--- config.mk ---
export PLATFORM = asap7
export DESIGN_NAME = pwm_capture
export DESIGN_NICKNAME = d
export VERILOG_FILES = /design/src/rtl/pwm_pkg.sv /design/src/rtl/pwm_in_filter.sv /design/src/rtl/pwm_capture.sv
export SDC_FILE = /design/constraint.sdc
export NUM_CORES = 1
export LEC_CHECK = 0
export BUFFER_PORTS_ARGS = -buffer_cell BUFx2_ASAP7_75t_R
export CAP_MARGIN = 20
export CORE_ASPECT_RATIO = 1.4
export CORE_UTILIZATION = 35
export CORNER = WC
export DETAILED_ROUTE_END_ITERATION = 12
export HOLD_SLACK_MARGIN = 15.0
export SYNTH_ARGS = -nofsm -noshare
export SYNTH_HDL_FRONTEND = slang
export SYNTH_SLANG_ARGS = --single-unit
export TNS_END_PERCENT = 10
--- constraint.sdc ---
# times in ps, capacitances in fF
create_clock -name clk -period 450 [get_ports clk]
set_input_delay 67.5 -clock clk [delete_from_list [all_inputs] [get_ports clk]]
set_output_delay 67.5 -clock clk [all_outputs]
set_load 0.5 [all_outputs]
--- src/rtl/pwm_pkg.sv ---
// Shared PWM definitions. The PWM generators use the same package, so duty
// values mean the same thing on both sides: a high time in clk cycles.
package pwm_pkg;

    localparam int CLK_HZ         = 50_000_000;
    localparam int CYC_PER_MS     = 50_000;
    localparam int PWM_PERIOD_CYC = 1_000_000;
    localparam int DUTY_W         = 20;

    typedef enum logic [1:0] {
        SYNC = 2'd0,
        HIGH = 2'd1,
        LOW  = 2'd2
    } cap_state_e;

    // Clamp a cycle count to the duty field width.
    function automatic logic [DUTY_W-1:0] sat20(input logic [31:0] v);
        logic [31:0] duty_max;
        duty_max = (32'd1 << DUTY_W) - 32'd1;
        if (v > duty_max) return '1;
        else              return v[DUTY_W-1:0];
    endfunction

endpackage

--- src/rtl/pwm_in_filter.sv ---
// Input conditioning for pwm_capture: 2-flop synchronizer, optional deglitch
// filter (PWM_CAPTURE_DEGLITCH_EN), then edge detection on the clean level s.
module pwm_in_filter #(
    parameter int DEGLITCH_LEN = 4
) (
    input  logic clk,
    input  logic rst_n,
    input  logic pwm_in,
    output logic s,
    output logic rise,
    output logic fall
);

`ifdef PWM_CAPTURE_DEGLITCH_EN
    localparam bit FILT_ON = 1'b1;
`else
    localparam bit FILT_ON = 1'b0;
`endif

    logic [1:0] sync_q;
    logic       s_d;

    // Two-flop synchronizer for the asynchronous board input.
    always_ff @(posedge clk or negedge rst_n) begin
        if (!rst_n) sync_q <= '0;
        else        sync_q <= {sync_q[0], pwm_in};
    end

    if (FILT_ON && DEGLITCH_LEN > 0) begin : g_dg
        localparam int CW = $clog2(DEGLITCH_LEN + 1);
        logic          lvl;
        logic [CW-1:0] dg_cnt;

        // Flip the level only after DEGLITCH_LEN consecutive differing samples.
        always_ff @(posedge clk or negedge rst_n) begin
            if (!rst_n) begin
                lvl    <= 1'b0;
                dg_cnt <= '0;
            end else if (sync_q[1] != lvl) begin
                if (dg_cnt == CW'(DEGLITCH_LEN - 1)) begin
                    lvl    <= sync_q[1];
                    dg_cnt <= '0;
                end else begin
                    dg_cnt <= dg_cnt + CW'(1);
                end
            end else begin
                dg_cnt <= '0;
            end
        end
        assign s = lvl;
    end else begin : g_raw
        assign s = sync_q[1];
    end

    // One-cycle history of the clean level for edge detection.
    always_ff @(posedge clk or negedge rst_n) begin
        if (!rst_n) s_d <= 1'b0;
        else        s_d <= s;
    end

    assign rise = s & ~s_d;
    assign fall = ~s & s_d;

endmodule

--- src/rtl/pwm_capture.sv ---
// PWM capture: measures high time and rising-to-rising period of pwm_in in
// clk cycles and publishes both once per period with a one-cycle strobe.
// Loss of signal (no completed period within TIMEOUT) sets sticky signal_lost.
// Optional macro PWM_CAPTURE_DEGLITCH_EN enables the input deglitch filter.
module pwm_capture
    import pwm_pkg::*;
#(
    parameter int CNT_W        = 21,
    parameter int TIMEOUT      = 1_250_000,
    parameter int DEGLITCH_LEN = 4
) (
    input  logic              clk,
    input  logic              rst_n,
    input  logic              pwm_in,
    output logic [DUTY_W-1:0] duty,
    output logic [CNT_W-1:0]  period,
    output logic              duty_valid,
    output logic              signal_lost
);

    localparam logic [CNT_W-1:0] TMO = CNT_W'(TIMEOUT);

    cap_state_e       state, state_nxt;
    logic [CNT_W-1:0] hi_cnt, per_cnt, hi_len;
    logic             s, rise, fall;
    logic             start, publish, tmo, latch_hi;

    pwm_in_filter #(.DEGLITCH_LEN(DEGLITCH_LEN)) u_filt (
        .clk    (clk),
        .rst_n  (rst_n),
        .pwm_in (pwm_in),
        .s      (s),
        .rise   (rise),
        .fall   (fall)
    );

    // State register.
    always_ff @(posedge clk or negedge rst_n) begin
        if (!rst_n) state <= SYNC;
        else        state <= state_nxt;
    end

    // Next state and datapath controls; an edge on the timeout cycle wins.
    always_comb begin
        state_nxt = state;
        start     = 1'b0;
        publish   = 1'b0;
        tmo       = 1'b0;
        latch_hi  = 1'b0;
        case (state)
            SYNC: begin
                if (rise) begin
                    start     = 1'b1;
                    state_nxt = HIGH;
                end
            end
            HIGH: begin
                if (per_cnt == TMO) begin
                    tmo       = 1'b1;
                    state_nxt = SYNC;
                end else if (fall) begin
                    latch_hi  = 1'b1;
                    state_nxt = LOW;
                end
            end
            LOW: begin
                if (rise) begin
                    publish   = 1'b1;
                    start     = 1'b1;
                    state_nxt = HIGH;
                end else if (per_cnt == TMO) begin
                    tmo       = 1'b1;
                    state_nxt = SYNC;
                end
            end
            default: state_nxt = SYNC;
        endcase
    end

    // Counters, latched high time and published outputs.
    always_ff @(posedge clk or negedge rst_n) begin
        if (!rst_n) begin
            hi_cnt      <= '0;
            per_cnt     <= '0;
            hi_len      <= '0;
            duty        <= '0;
            period      <= '0;
            duty_valid  <= 1'b0;
            signal_lost <= 1'b1;
        end else begin
            duty_valid <= publish;
            if (publish) begin
                duty        <= sat20(32'(hi_len));
                period      <= per_cnt;
                signal_lost <= 1'b0;
            end
            if (tmo) signal_lost <= 1'b1;
            if (latch_hi) hi_len <= hi_cnt;
            if (start) begin
                hi_cnt  <= CNT_W'(1);
                per_cnt <= CNT_W'(1);
            end else if (state == HIGH || state == LOW) begin
                if (per_cnt != TMO) per_cnt <= per_cnt + CNT_W'(1);
                if (state == HIGH && s) hi_cnt <= hi_cnt + CNT_W'(1);
            end
        end
    end

endmodule

==> run_results.csv, run 1 <==
group,metric,value,unit
final_layout,final_net_count,699,
timing,worstMarginPinSlew,230,ps
detailed_routing,finalWirelength,1410,um
timing,max_slew_margin,0.282,
clock_network,tritoncts.num_buffers,9,
timing,fmax_achieved,2160,MHz
timing,final.setup.tns,-30.1,ps
timing,finalHoldViolations,0,
synth,postSynthCellCount,482,
timing,grt_setup_unrepaired,"true",
critical_path,endpoint_kind,"flip-flop",
synth,synth.area.top_cells,"DFFASRHQNx1_ASAP7_75t_R 56%, AND3x1_ASAP7_75t_R 8.5%, AOI21x1_ASAP7_75t_R 6.7%",
placement,finalWeightedCongestion,0.524,
run_status,failed_checks,"negative setup slack",
run,cap_violations,0,
detailed_routing,avgViaCountPerCell,6.14,
timing,clock_period_minus_final_worst_setup_slack,464,ps
critical_path,setup.worst_path.start_class,"flip-flop",
critical_path,path_type_of_the_worst_setup_path,"reg2reg",
synth,synth-warning-count,1,
synth,mappedNetlistArea,75.2,um^2
detailed_routing,drt-initial-drc-count,108,
global_routing,largest_net_degree_at_the_start_of_global_routing,43,
global_routing,grt.total_usage,0.0639,
floorplanning,design.die.area,278,um^2
synth,synth.distinct_cells,27,
timing,finalWorstSetupSlack,-14.0,ps
global_routing,vias_in_the_first_global_route,4826,
critical_path,setup.reg_to_reg.worst_slack,-14,ps
detailed_routing,drtAntennaViolNets,0,
synth,synthFlopType,"DFFASRHQNx1_ASAP7_75t_R",
timing,max_clock_skew,9.31,ps
final_layout,layoutNonFillerInstCount,827,
run_status,run_status,"complete, but fails checks",
synth,synth.yosys.seq_area_share,0.560,
power_and_ir_drop,irDropWorstVdd,2.61,mV
synth,synth_async_sr_flop_share,1.00,
critical_path,timing.rr.end,"hi_cnt[12]",
timing,finalSetupViolations,3,
worst_hold_path,holdCritPathClass,"in2async",
floorplanning,rows,63,
critical_path,cp_data_arrival_time,538,ps
clock_network,cts-root-to-sink-buffers,2,
final_layout,area_occupied_by_multi_input_gates,28.5,um^2
critical_path,reg2reg_from,"hi_cnt[3]",
final_layout,synthToLayoutAreaGrowth,23.4,%
synth,synthDominantAreaCellType,"DFFASRHQNx1_ASAP7_75t_R",
power_and_ir_drop,p_leak,859,nW
synth,postSynthAreaPerCell,0.156,um^2
final_layout,layout.filler_cells,1099,
critical_path,worst-path-max-fanout,6,
detailed_routing,via_count,5077,
placement,dpl.hpwl,1030,um
timing,slew_violations,0,
final_layout,area_used_by_sequential_logic_in_the_layout,42.1,um^2
final_layout,final_layout_size_suffix_gt1_frac,0.272,
floorplanning,die_w,14.4,um
clock_network,tritoncts,"done",
timing,final_min_period_over_clock_period,1.03,
clock_network,clk_pin_slew,50,ps
floorplanning,initial_utilization,0.359,
floorplanning,number_of_top_level_pins,46,
detailed_routing,detail_route.first_pass.iterations,4,
final_layout,post_layout_instance_area,92.8,um^2
global_routing,grt.overflow.total,0,
global_routing,grt_first_pass_wirelength,2320,um
floorplanning,core,209,um^2
placement,place_area,89.9,um^2
critical_path,reg2regPathDepth,5,
clock_network,htree_levels,3,
synth,synth.top_cell.area_share,0.560,
detailed_routing,avgRoutedWirePerCell,1.71,um
synth,cell_with_the_most_instances_after_synthesis,"DFFASRHQNx1_ASAP7_75t_R",
timing,fin_hold_ws,26.2,ps
power_and_ir_drop,fin_total_pwr,0.735,mW
clock_network,root_buffer,"BUFx4_ASAP7_75t_R",
synth,yosys-top-cells-count,"111 x DFFASRHQNx1_ASAP7_75t_R, 73 x AND3x1_ASAP7_75t_R, 54 x INVx1_ASAP7_75t_R",
placement,placement.io_buffers,45,
clock_network,clock_sink_count,111,
synth,synth-seq-cells,111,
final_layout,number_of_antenna_repair_diodes,0,
placement,place_inst,800,
clock_network,clock_latency,101,ps
critical_path,worst_ep_required,524,ps
power_and_ir_drop,powerDensity,7920,nW/um^2
detailed_routing,remaining_routing_drc_violations,0,
floorplanning,die_height,19.3,um
-- sequential cells by signal (all words and copies together), names as in the netlist --
signal,cells
hi_len,21
per_cnt,21
hi_cnt,21
state,2
u_filt.sync_q,2
duty,20
u_filt.s_d,1
duty_valid,1
signal_lost,1
period,21
-- cell families after synthesis --
| group | count (synthesis) | share of synthesized area |
|---|---|---|
| xor gates and xnor gates | 8 | 0.0171 |
| DFF | 111 | 0.560 |
| and+or+nand+nor | 190 | 0.230 |
| buffers and inverters | 82 | 0.0607 |
| other | 1 | 0.000582 |
| AOI/OAI and AO/OA | 90 | 0.131 |
-- how the worst max path moves through the flow --
stage	from	to	cells after the start	slack (ps)
after floorplan	per_cnt[8]	per_cnt[20]	6	-32
after global placement	per_cnt[1]	per_cnt[13]	6	0.7
after detailed placement	per_cnt[1]	per_cnt[13]	6	-8
after CTS	hi_cnt[4]	hi_cnt[12]	5	-9
after global routing	hi_cnt[3]	hi_cnt[12]	5	-21
final	hi_cnt[3]	hi_cnt[12]	5	-14
-- metrics by stage --
step                       util  setup WS, ps
after floorplan               -         -31.8
after global placement    0.429         0.704
after detailed placement  0.429         -8.27
after CTS                 0.442         -8.66
after global routing      0.443         -20.9
final                     0.443         -14.0
-- what timing repair did --
action	4_1_cts	5_1_grt
hold endpoints to repair	56	0
resized for setup	1	4
setup endpoints to repair	10	34
setup buffers	4	1
pin swaps	7	14
hold buffers	6	0
-- cell usage in the layout, fill, tap and decap left out, drive strengths merged --
master,instances
AND2,10
AND3,74
AO21,12
AO22,1
AOI21,43
AOI22,1
BUF,132
CKINVDC,1
DFFASRHQN,111
INV,58
NAND2,47
OA21,21
OA211,2
OAI21,10
OR2,9
OR3,23
OR4,19
OR5,8
TIEHI,111
XNOR2,2
XOR2,6
-- critical path, cell delays in order, from the launching register on --
cell                     delay, ps
DFFASRHQNx1_ASAP7_75t_R        102
OR4x1_ASAP7_75t_R               69
OR5x1_ASAP7_75t_R              101
OR5x1_ASAP7_75t_R               83
XOR2x2_ASAP7_75t_R              56
AND2x4_ASAP7_75t_R              26
-- area by class of cell --
class / count / share of cell area
Clock buffer: 12 / 0.0148
Multi-Input combinational cell: 288 / 0.307
Timing Repair Buffer: 120 / 0.0993
Inverter: 55 / 0.0261
Clock inverter: 4 / 0.00691
Tie cell: 111 / 0.0523
Tap cell: 126 / 0.0396
Sequential cell: 111 / 0.454
-- metal layers --
metal  routed length (um)  vias to the layer above  GRT usage
M3                    786                      209      0.145
M4                     95                       34     0.0178
M6                      0                        0          0
M5                     33                        0     0.0172
M7                      0                        -          0
M2                    496                     2898      0.129
M1                      -                     1936          -
-- power by group --
group	switching [mW]	leakage, nW	internal, mW
clock	0.0783	30.9	0.0483
combinational	0.116	580	0.137
sequential	0.0497	249	0.304
total	0.244	859	0.490
(Power assumes the default switching activity.)
==> run 2: changes to the inputs <==
REMOVE_ABC_BUFFERS = 1   (was default)
==> run 2 against run 1 <==
The run still ends with negative setup slack unresolved. Via count shrank 2.5%. Maximum frequency grew 0.71%. Routed wire length shrank 4.5%. Count of clock-buffer cells in the layout grew 1. Sequential power is essentially flat. Total power shrank 0.94%. Flip-flop and latch count is the same. Design area grew 0.60%.
==> run_results.csv, run 2 (same netlist as run 1, synthesis figures left out) <==
group,metric,value,unit
timing,fmax_achieved,2170,MHz
critical_path,endpoint_kind,"flip-flop",
worst_hold_path,hold-path-cell-count,4,
timing,finalHoldViolations,0,
detailed_routing,drt-initial-drc-count,124,
placement,dpl.hpwl,972,um
clock_network,root_buffer,"BUFx4_ASAP7_75t_R",
clock_network,clock_latency,98,ps
detailed_routing,avgRoutedWirePerCell,1.63,um
clock_network,clk_pin_slew,44,ps
final_layout,final_net_count,701,
floorplanning,die_w,14.4,um
final_layout,layoutNonFillerInstCount,828,
critical_path,worst_setup_path_startpoint,"hi_cnt[0]",
run_status,failed_checks,"negative setup slack",
critical_path,cpMaxStageDelayCell,"DFFASRHQNx1_ASAP7_75t_R",
clock_network,tritoncts,"done",
detailed_routing,detail_route.first_pass.iterations,4,
critical_path,cp_cell_sequence,"OR4x1 > OR5x1 > OR5x1 > XOR2x2 > AND2x4",
clock_network,cts-root-to-sink-buffers,2,
worst_hold_path,hold_path_start,"pwm_in",
timing,worstMarginPinSlew,247,ps
timing,finalSetupViolations,3,
global_routing,grt_first_pass_wirelength,2220,um
final_layout,layout_common_cells,"111 x DFFASRHQNx1_ASAP7_75t_R, 111 x TIEHIx1_ASAP7_75t_R, 103 x BUFx2_ASAP7_75t_R",
critical_path,cp_common_cell,"OR5x1_ASAP7_75t_R",
placement,placement.io_buffers,45,
detailed_routing,via_count,4951,
timing,clock_period_minus_final_worst_setup_slack,461,ps
timing,final_min_period_over_clock_period,1.02,
run,cap_violations,0,
run_status,run_status,"complete, but fails checks",
final_layout,synthToLayoutAreaGrowth,24.1,%
critical_path,cp_data_arrival_time,531,ps
detailed_routing,finalWirelength,1350,um
critical_path,worst-path-max-fanout,6,
critical_path,path_type_of_the_worst_setup_path,"reg2reg",
power_and_ir_drop,irDropWorstVdd,2.80,mV
clock_network,htree_levels,3,
critical_path,reg2regPathDepth,5,
global_routing,grt.total_usage,0.0613,
clock_network,clock_sink_count,111,
critical_path,critPathMaxStageDelay,101,ps
floorplanning,core,209,um^2
final_layout,final_layout_size_suffix_gt1_frac,0.274,
critical_path,worst_path_dominant_cell_family,"simple AND/OR/NAND/NOR gates",
critical_path,reg2reg_from,"hi_cnt[0]",
floorplanning,rows,63,
critical_path,worst-path-buf-inv,0,
timing,max_slew_margin,0.227,
critical_path,crit_path_depth,5,
power_and_ir_drop,p_leak,888,nW
placement,place_inst,804,
timing,slew_violations,0,
final_layout,final_util,0.446,
critical_path,setup.worst_path.start_class,"flip-flop",
worst_hold_path,holdCritPathClass,"in2reg",
detailed_routing,avgViaCountPerCell,5.98,
global_routing,grt.overflow.total,0,
detailed_routing,drtAntennaViolNets,0,
floorplanning,number_of_top_level_pins,46,
timing,fin_hold_ws,41.7,ps
critical_path,setup.reg_to_reg.worst_slack,-11,ps
timing,finalWorstSetupSlack,-10.7,ps
clock_network,tritoncts.num_buffers,9,
timing,max_clock_skew,8.35,ps
floorplanning,initial_utilization,0.359,
final_layout,number_of_antenna_repair_diodes,0,
global_routing,largest_net_degree_at_the_start_of_global_routing,47,
power_and_ir_drop,powerDensity,7800,nW/um^2
critical_path,worst_ep_required,520,ps
floorplanning,die_height,19.3,um
final_layout,layout.filler_cells,1109,
placement,dpl_worst_slack,-7.38,ps
timing,grt_setup_unrepaired,"true",
power_and_ir_drop,fin_total_pwr,0.728,mW
placement,finalWeightedCongestion,0.543,
floorplanning,design.die.area,278,um^2
detailed_routing,remaining_routing_drc_violations,0,
global_routing,vias_in_the_first_global_route,4773,
## run 2: cell count changes in the layout (fill, tap and decap cells not counted), moves of 2 or more
| cell | change |
|---|---|
| BUFx2_ASAP7_75t_R | -2 |
| BUFx6f_ASAP7_75t_R | +5 |
| BUFx3_ASAP7_75t_R | -2 |
| INVx6_ASAP7_75t_R | -2 |
| BUFx12f_ASAP7_75t_R | +2 |
## run 2: report_power, final
| part | switching [mW] | internal [mW] | total [mW] |
|---|---|---|---|
| clock network | 0.0695 | 0.0506 | 0.120 |
| logic | 0.113 | 0.138 | 0.252 |
| registers | 0.0516 | 0.304 | 0.356 |
## run 2: stage by stage
stage / area (um^2) / setup TNS [ps]
6_report: 93.3 / -25.3
4_1_cts: 93.0 / -24.8
3_3_place_gp: 90.6 / -2.51
2_1_floorplan: 77.8 / -7740
5_1_grt: 93.3 / -112
3_5_place_dp: 90.6 / -13.3
## run 2: final cells by class
class / instances / area, um^2 / area share
sequential: 111 / 42.1 / 0.451
multi-input combinational: 288 / 28.6 / 0.306
timing repair buffer: 122 / 10.0 / 0.107
tie: 111 / 4.86 / 0.0520
tap: 126 / 3.67 / 0.0394
inverter: 55 / 2.42 / 0.0259
clock buffer: 13 / 1.55 / 0.0166
clock inverter: 2 / 0.160 / 0.00172
## run 2: worst reg2reg max path: stages, from the launching register on
cell and delay, ps:
DFFASRHQNx1_ASAP7_75t_R 101, OR4x1_ASAP7_75t_R 67, OR5x1_ASAP7_75t_R 100, OR5x1_ASAP7_75t_R 85, XOR2x2_ASAP7_75t_R 57, AND2x4_ASAP7_75t_R 26
## run 2: what timing repair did
action,in CTS,in global routing
endpoints found under the setup margin,5,53
pin swaps,7,12
setup buffers,1,0
endpoints found under the hold margin,45,1
hold buffers,7,1
## run 2: worst paths after layout
check / to
max: hi_cnt[12]
min: u_filt.sync_q[0]
max reg2reg: hi_cnt[12]
min reg2reg: u_filt.sync_q[1]
min in group asynchronous: signal_lost
max in group asynchronous: hi_len[9]
## run 2: layer usage
layer | vias to the layer above | wire, um | track usage
M1 | 1939 | - | -
M2 | 2769 | 510 | 0.132
M3 | 200 | 707 | 0.132
M4 | 43 | 90 | 0.0124
M5 | 0 | 40 | 0.0220
M6 | 0 | 0 | 0
M7 | - | 0 | 0
==> run 3: changes to the inputs <==
SKIP_LAST_GASP = 1   (was default)
==> run 3 against run 2 <==
The run still ends with negative setup slack unresolved. Sequential power barely moved. Maximum frequency fell by 0.34%. Setup slack got worse by 1.6 ps. Largest cell class unchanged. Design area barely moved. Total power fell by 0.14%. Count of clock-buffer cells in the layout did not move. Sequential share of layout area barely moved. Combinational power barely moved. Via count rose by 0.89%. Largest power group unchanged. Flip-flop and latch count did not move. Clock power barely moved.
==> run_results.csv, run 3 (same netlist as run 1, synthesis figures left out) <==
group,metric,value,unit
final_layout,layout_common_cells,"111 x DFFASRHQNx1_ASAP7_75t_R, 111 x TIEHIx1_ASAP7_75t_R, 105 x BUFx2_ASAP7_75t_R",
timing,finalHoldViolations,0,
timing,final_min_period_over_clock_period,1.03,
power_and_ir_drop,fin_total_pwr,0.727,mW
detailed_routing,remaining_routing_drc_violations,0,
clock_network,htree_levels,3,
detailed_routing,drt-initial-drc-count,129,
placement,finalWeightedCongestion,0.543,
placement,placement.io_buffers,45,
critical_path,critPathMaxStageDelay,101,ps
floorplanning,design.die.area,278,um^2
timing,fmax_achieved,2160,MHz
clock_network,clock_latency,98,ps
timing,finalWorstSetupSlack,-12.3,ps
detailed_routing,avgRoutedWirePerCell,1.62,um
final_layout,final_layout_size_suffix_gt1_frac,0.274,
global_routing,vias_in_the_first_global_route,4773,
detailed_routing,via_count,4995,
clock_network,root_buffer,"BUFx4_ASAP7_75t_R",
floorplanning,die_w,14.4,um
timing,finalSetupViolations,5,
timing,fin_hold_ws,41.6,ps
final_layout,synthToLayoutAreaGrowth,24.2,%
critical_path,worst-path-buf-inv,0,
floorplanning,die_height,19.3,um
timing,worstMarginPinSlew,246,ps
floorplanning,initial_utilization,0.359,
critical_path,setup.worst_path.start_class,"flip-flop",
critical_path,cp_data_arrival_time,532,ps
critical_path,worst_path_dominant_cell_family,"simple AND/OR/NAND/NOR gates",
worst_hold_path,holdCritPathClass,"in2reg",
final_layout,final_net_count,704,
global_routing,grt_first_pass_wirelength,2220,um
clock_network,tritoncts.num_buffers,9,
floorplanning,rows,63,
timing,grt_setup_unrepaired,"true",
detailed_routing,finalWirelength,1350,um
final_layout,area_used_by_sequential_logic_in_the_layout,42.1,um^2
run_status,failed_checks,"negative setup slack",
critical_path,cp_common_cell,"OR5x1_ASAP7_75t_R",
clock_network,clk_pin_slew,44,ps
run_status,run_status,"complete, but fails checks",
critical_path,worst_ep_required,520,ps
critical_path,cp_cell_sequence,"OR4x1 > OR5x1 > OR5x1 > XOR2x2 > AND2x4",
timing,max_clock_skew,7.89,ps
global_routing,largest_net_degree_at_the_start_of_global_routing,47,
detailed_routing,detail_route.first_pass.iterations,3,
floorplanning,core,209,um^2
detailed_routing,drtAntennaViolNets,0,
timing,slew_violations,0,
timing,max_slew_margin,0.230,
global_routing,grt.total_usage,0.0613,
clock_network,tritoncts,"done",
clock_network,clock_sink_count,111,
final_layout,area_occupied_by_multi_input_gates,28.5,um^2
run,cap_violations,0,
power_and_ir_drop,irDropWorstVdd,2.80,mV
timing,clock_period_minus_final_worst_setup_slack,462,ps
critical_path,cpMaxStageDelayCell,"DFFASRHQNx1_ASAP7_75t_R",
power_and_ir_drop,powerDensity,7790,nW/um^2
floorplanning,number_of_top_level_pins,46,
clock_network,cts-root-to-sink-buffers,2,
detailed_routing,avgViaCountPerCell,6.01,
final_layout,number_of_antenna_repair_diodes,0,
placement,dpl.hpwl,972,um
final_layout,layout.filler_cells,1113,
critical_path,endpoint_kind,"flip-flop",
final_layout,final_util,0.446,
global_routing,grt.overflow.total,0,
critical_path,path_type_of_the_worst_setup_path,"reg2reg",
power_and_ir_drop,p_leak,887,nW
critical_path,worst-path-max-fanout,6,
==> run 3: worst paths after layout <==
| path | startpoint | end | slack [ps] | cells past startpoint |
|---|---|---|---|---|
| max | hi_cnt[0] | hi_cnt[12] | -12 | 5 |
| min | pwm_in | u_filt.sync_q[0] | 42 | 4 |
| max reg2reg | hi_cnt[0] | hi_cnt[12] | -12 | 5 |
| min reg2reg | u_filt.sync_q[0] | u_filt.sync_q[1] | 67 | 1 |
| max in group asynchronous | rst_n | duty[9] | 303 | 6 |
| min in group asynchronous | rst_n | signal_lost | 43 | 5 |
==> run 3: repair_timing <==
item,4_1_cts,5_1_grt
pin swaps,7,0
hold buffers,7,1
setup endpoints to repair,5,53
setup buffers,1,3
hold endpoints to repair,45,1
==> run 3: worst register-to-register path, stage delays in order (launching register included) <==
cell and delay (ps):
DFFASRHQNx1_ASAP7_75t_R 101, OR4x1_ASAP7_75t_R 67, OR5x1_ASAP7_75t_R 101, OR5x1_ASAP7_75t_R 85, XOR2x2_ASAP7_75t_R 57, AND2x4_ASAP7_75t_R 26
==> run 3: metal layers <==
layer	routed length (um)	GRT usage	vias to the layer above
M7	0	0	-
M6	0	0	0
M5	38	0.0220	0
M4	86	0.0124	37
M3	710	0.132	198
M2	512	0.132	2815
M1	-	-	1945
==> run 3: through the flow <==
stage | area [um^2] | TNS, ps | instances | setup WS, ps
3_3_place_gp | 90.6 | -2.51 | 804 | -2.51
5_1_grt | 93.4 | -161 | 831 | -18.8
3_5_place_dp | 90.6 | -13.3 | 804 | -7.38
6_report | 93.4 | -33.5 | 831 | -12.3
4_1_cts | 92.9 | -27.6 | 827 | -10.2
2_1_floorplan | 77.8 | -7740 | 565 | -121
==> run 3: where the power goes <==
group / internal, mW / switching (mW)
Sequential: 0.304 / 0.0515
Clock: 0.0506 / 0.0696
Combinational: 0.137 / 0.113
==> run 3: area by class of cell <==
cell class,instances,share of cell area
clock inverters,2,0.00172
well taps,126,0.0394
clock buffers,13,0.0166
inverters,55,0.0259
multi-input cells,288,0.305
tie cells,111,0.0520
flip-flops and latches,111,0.451
repair buffers,125,0.109
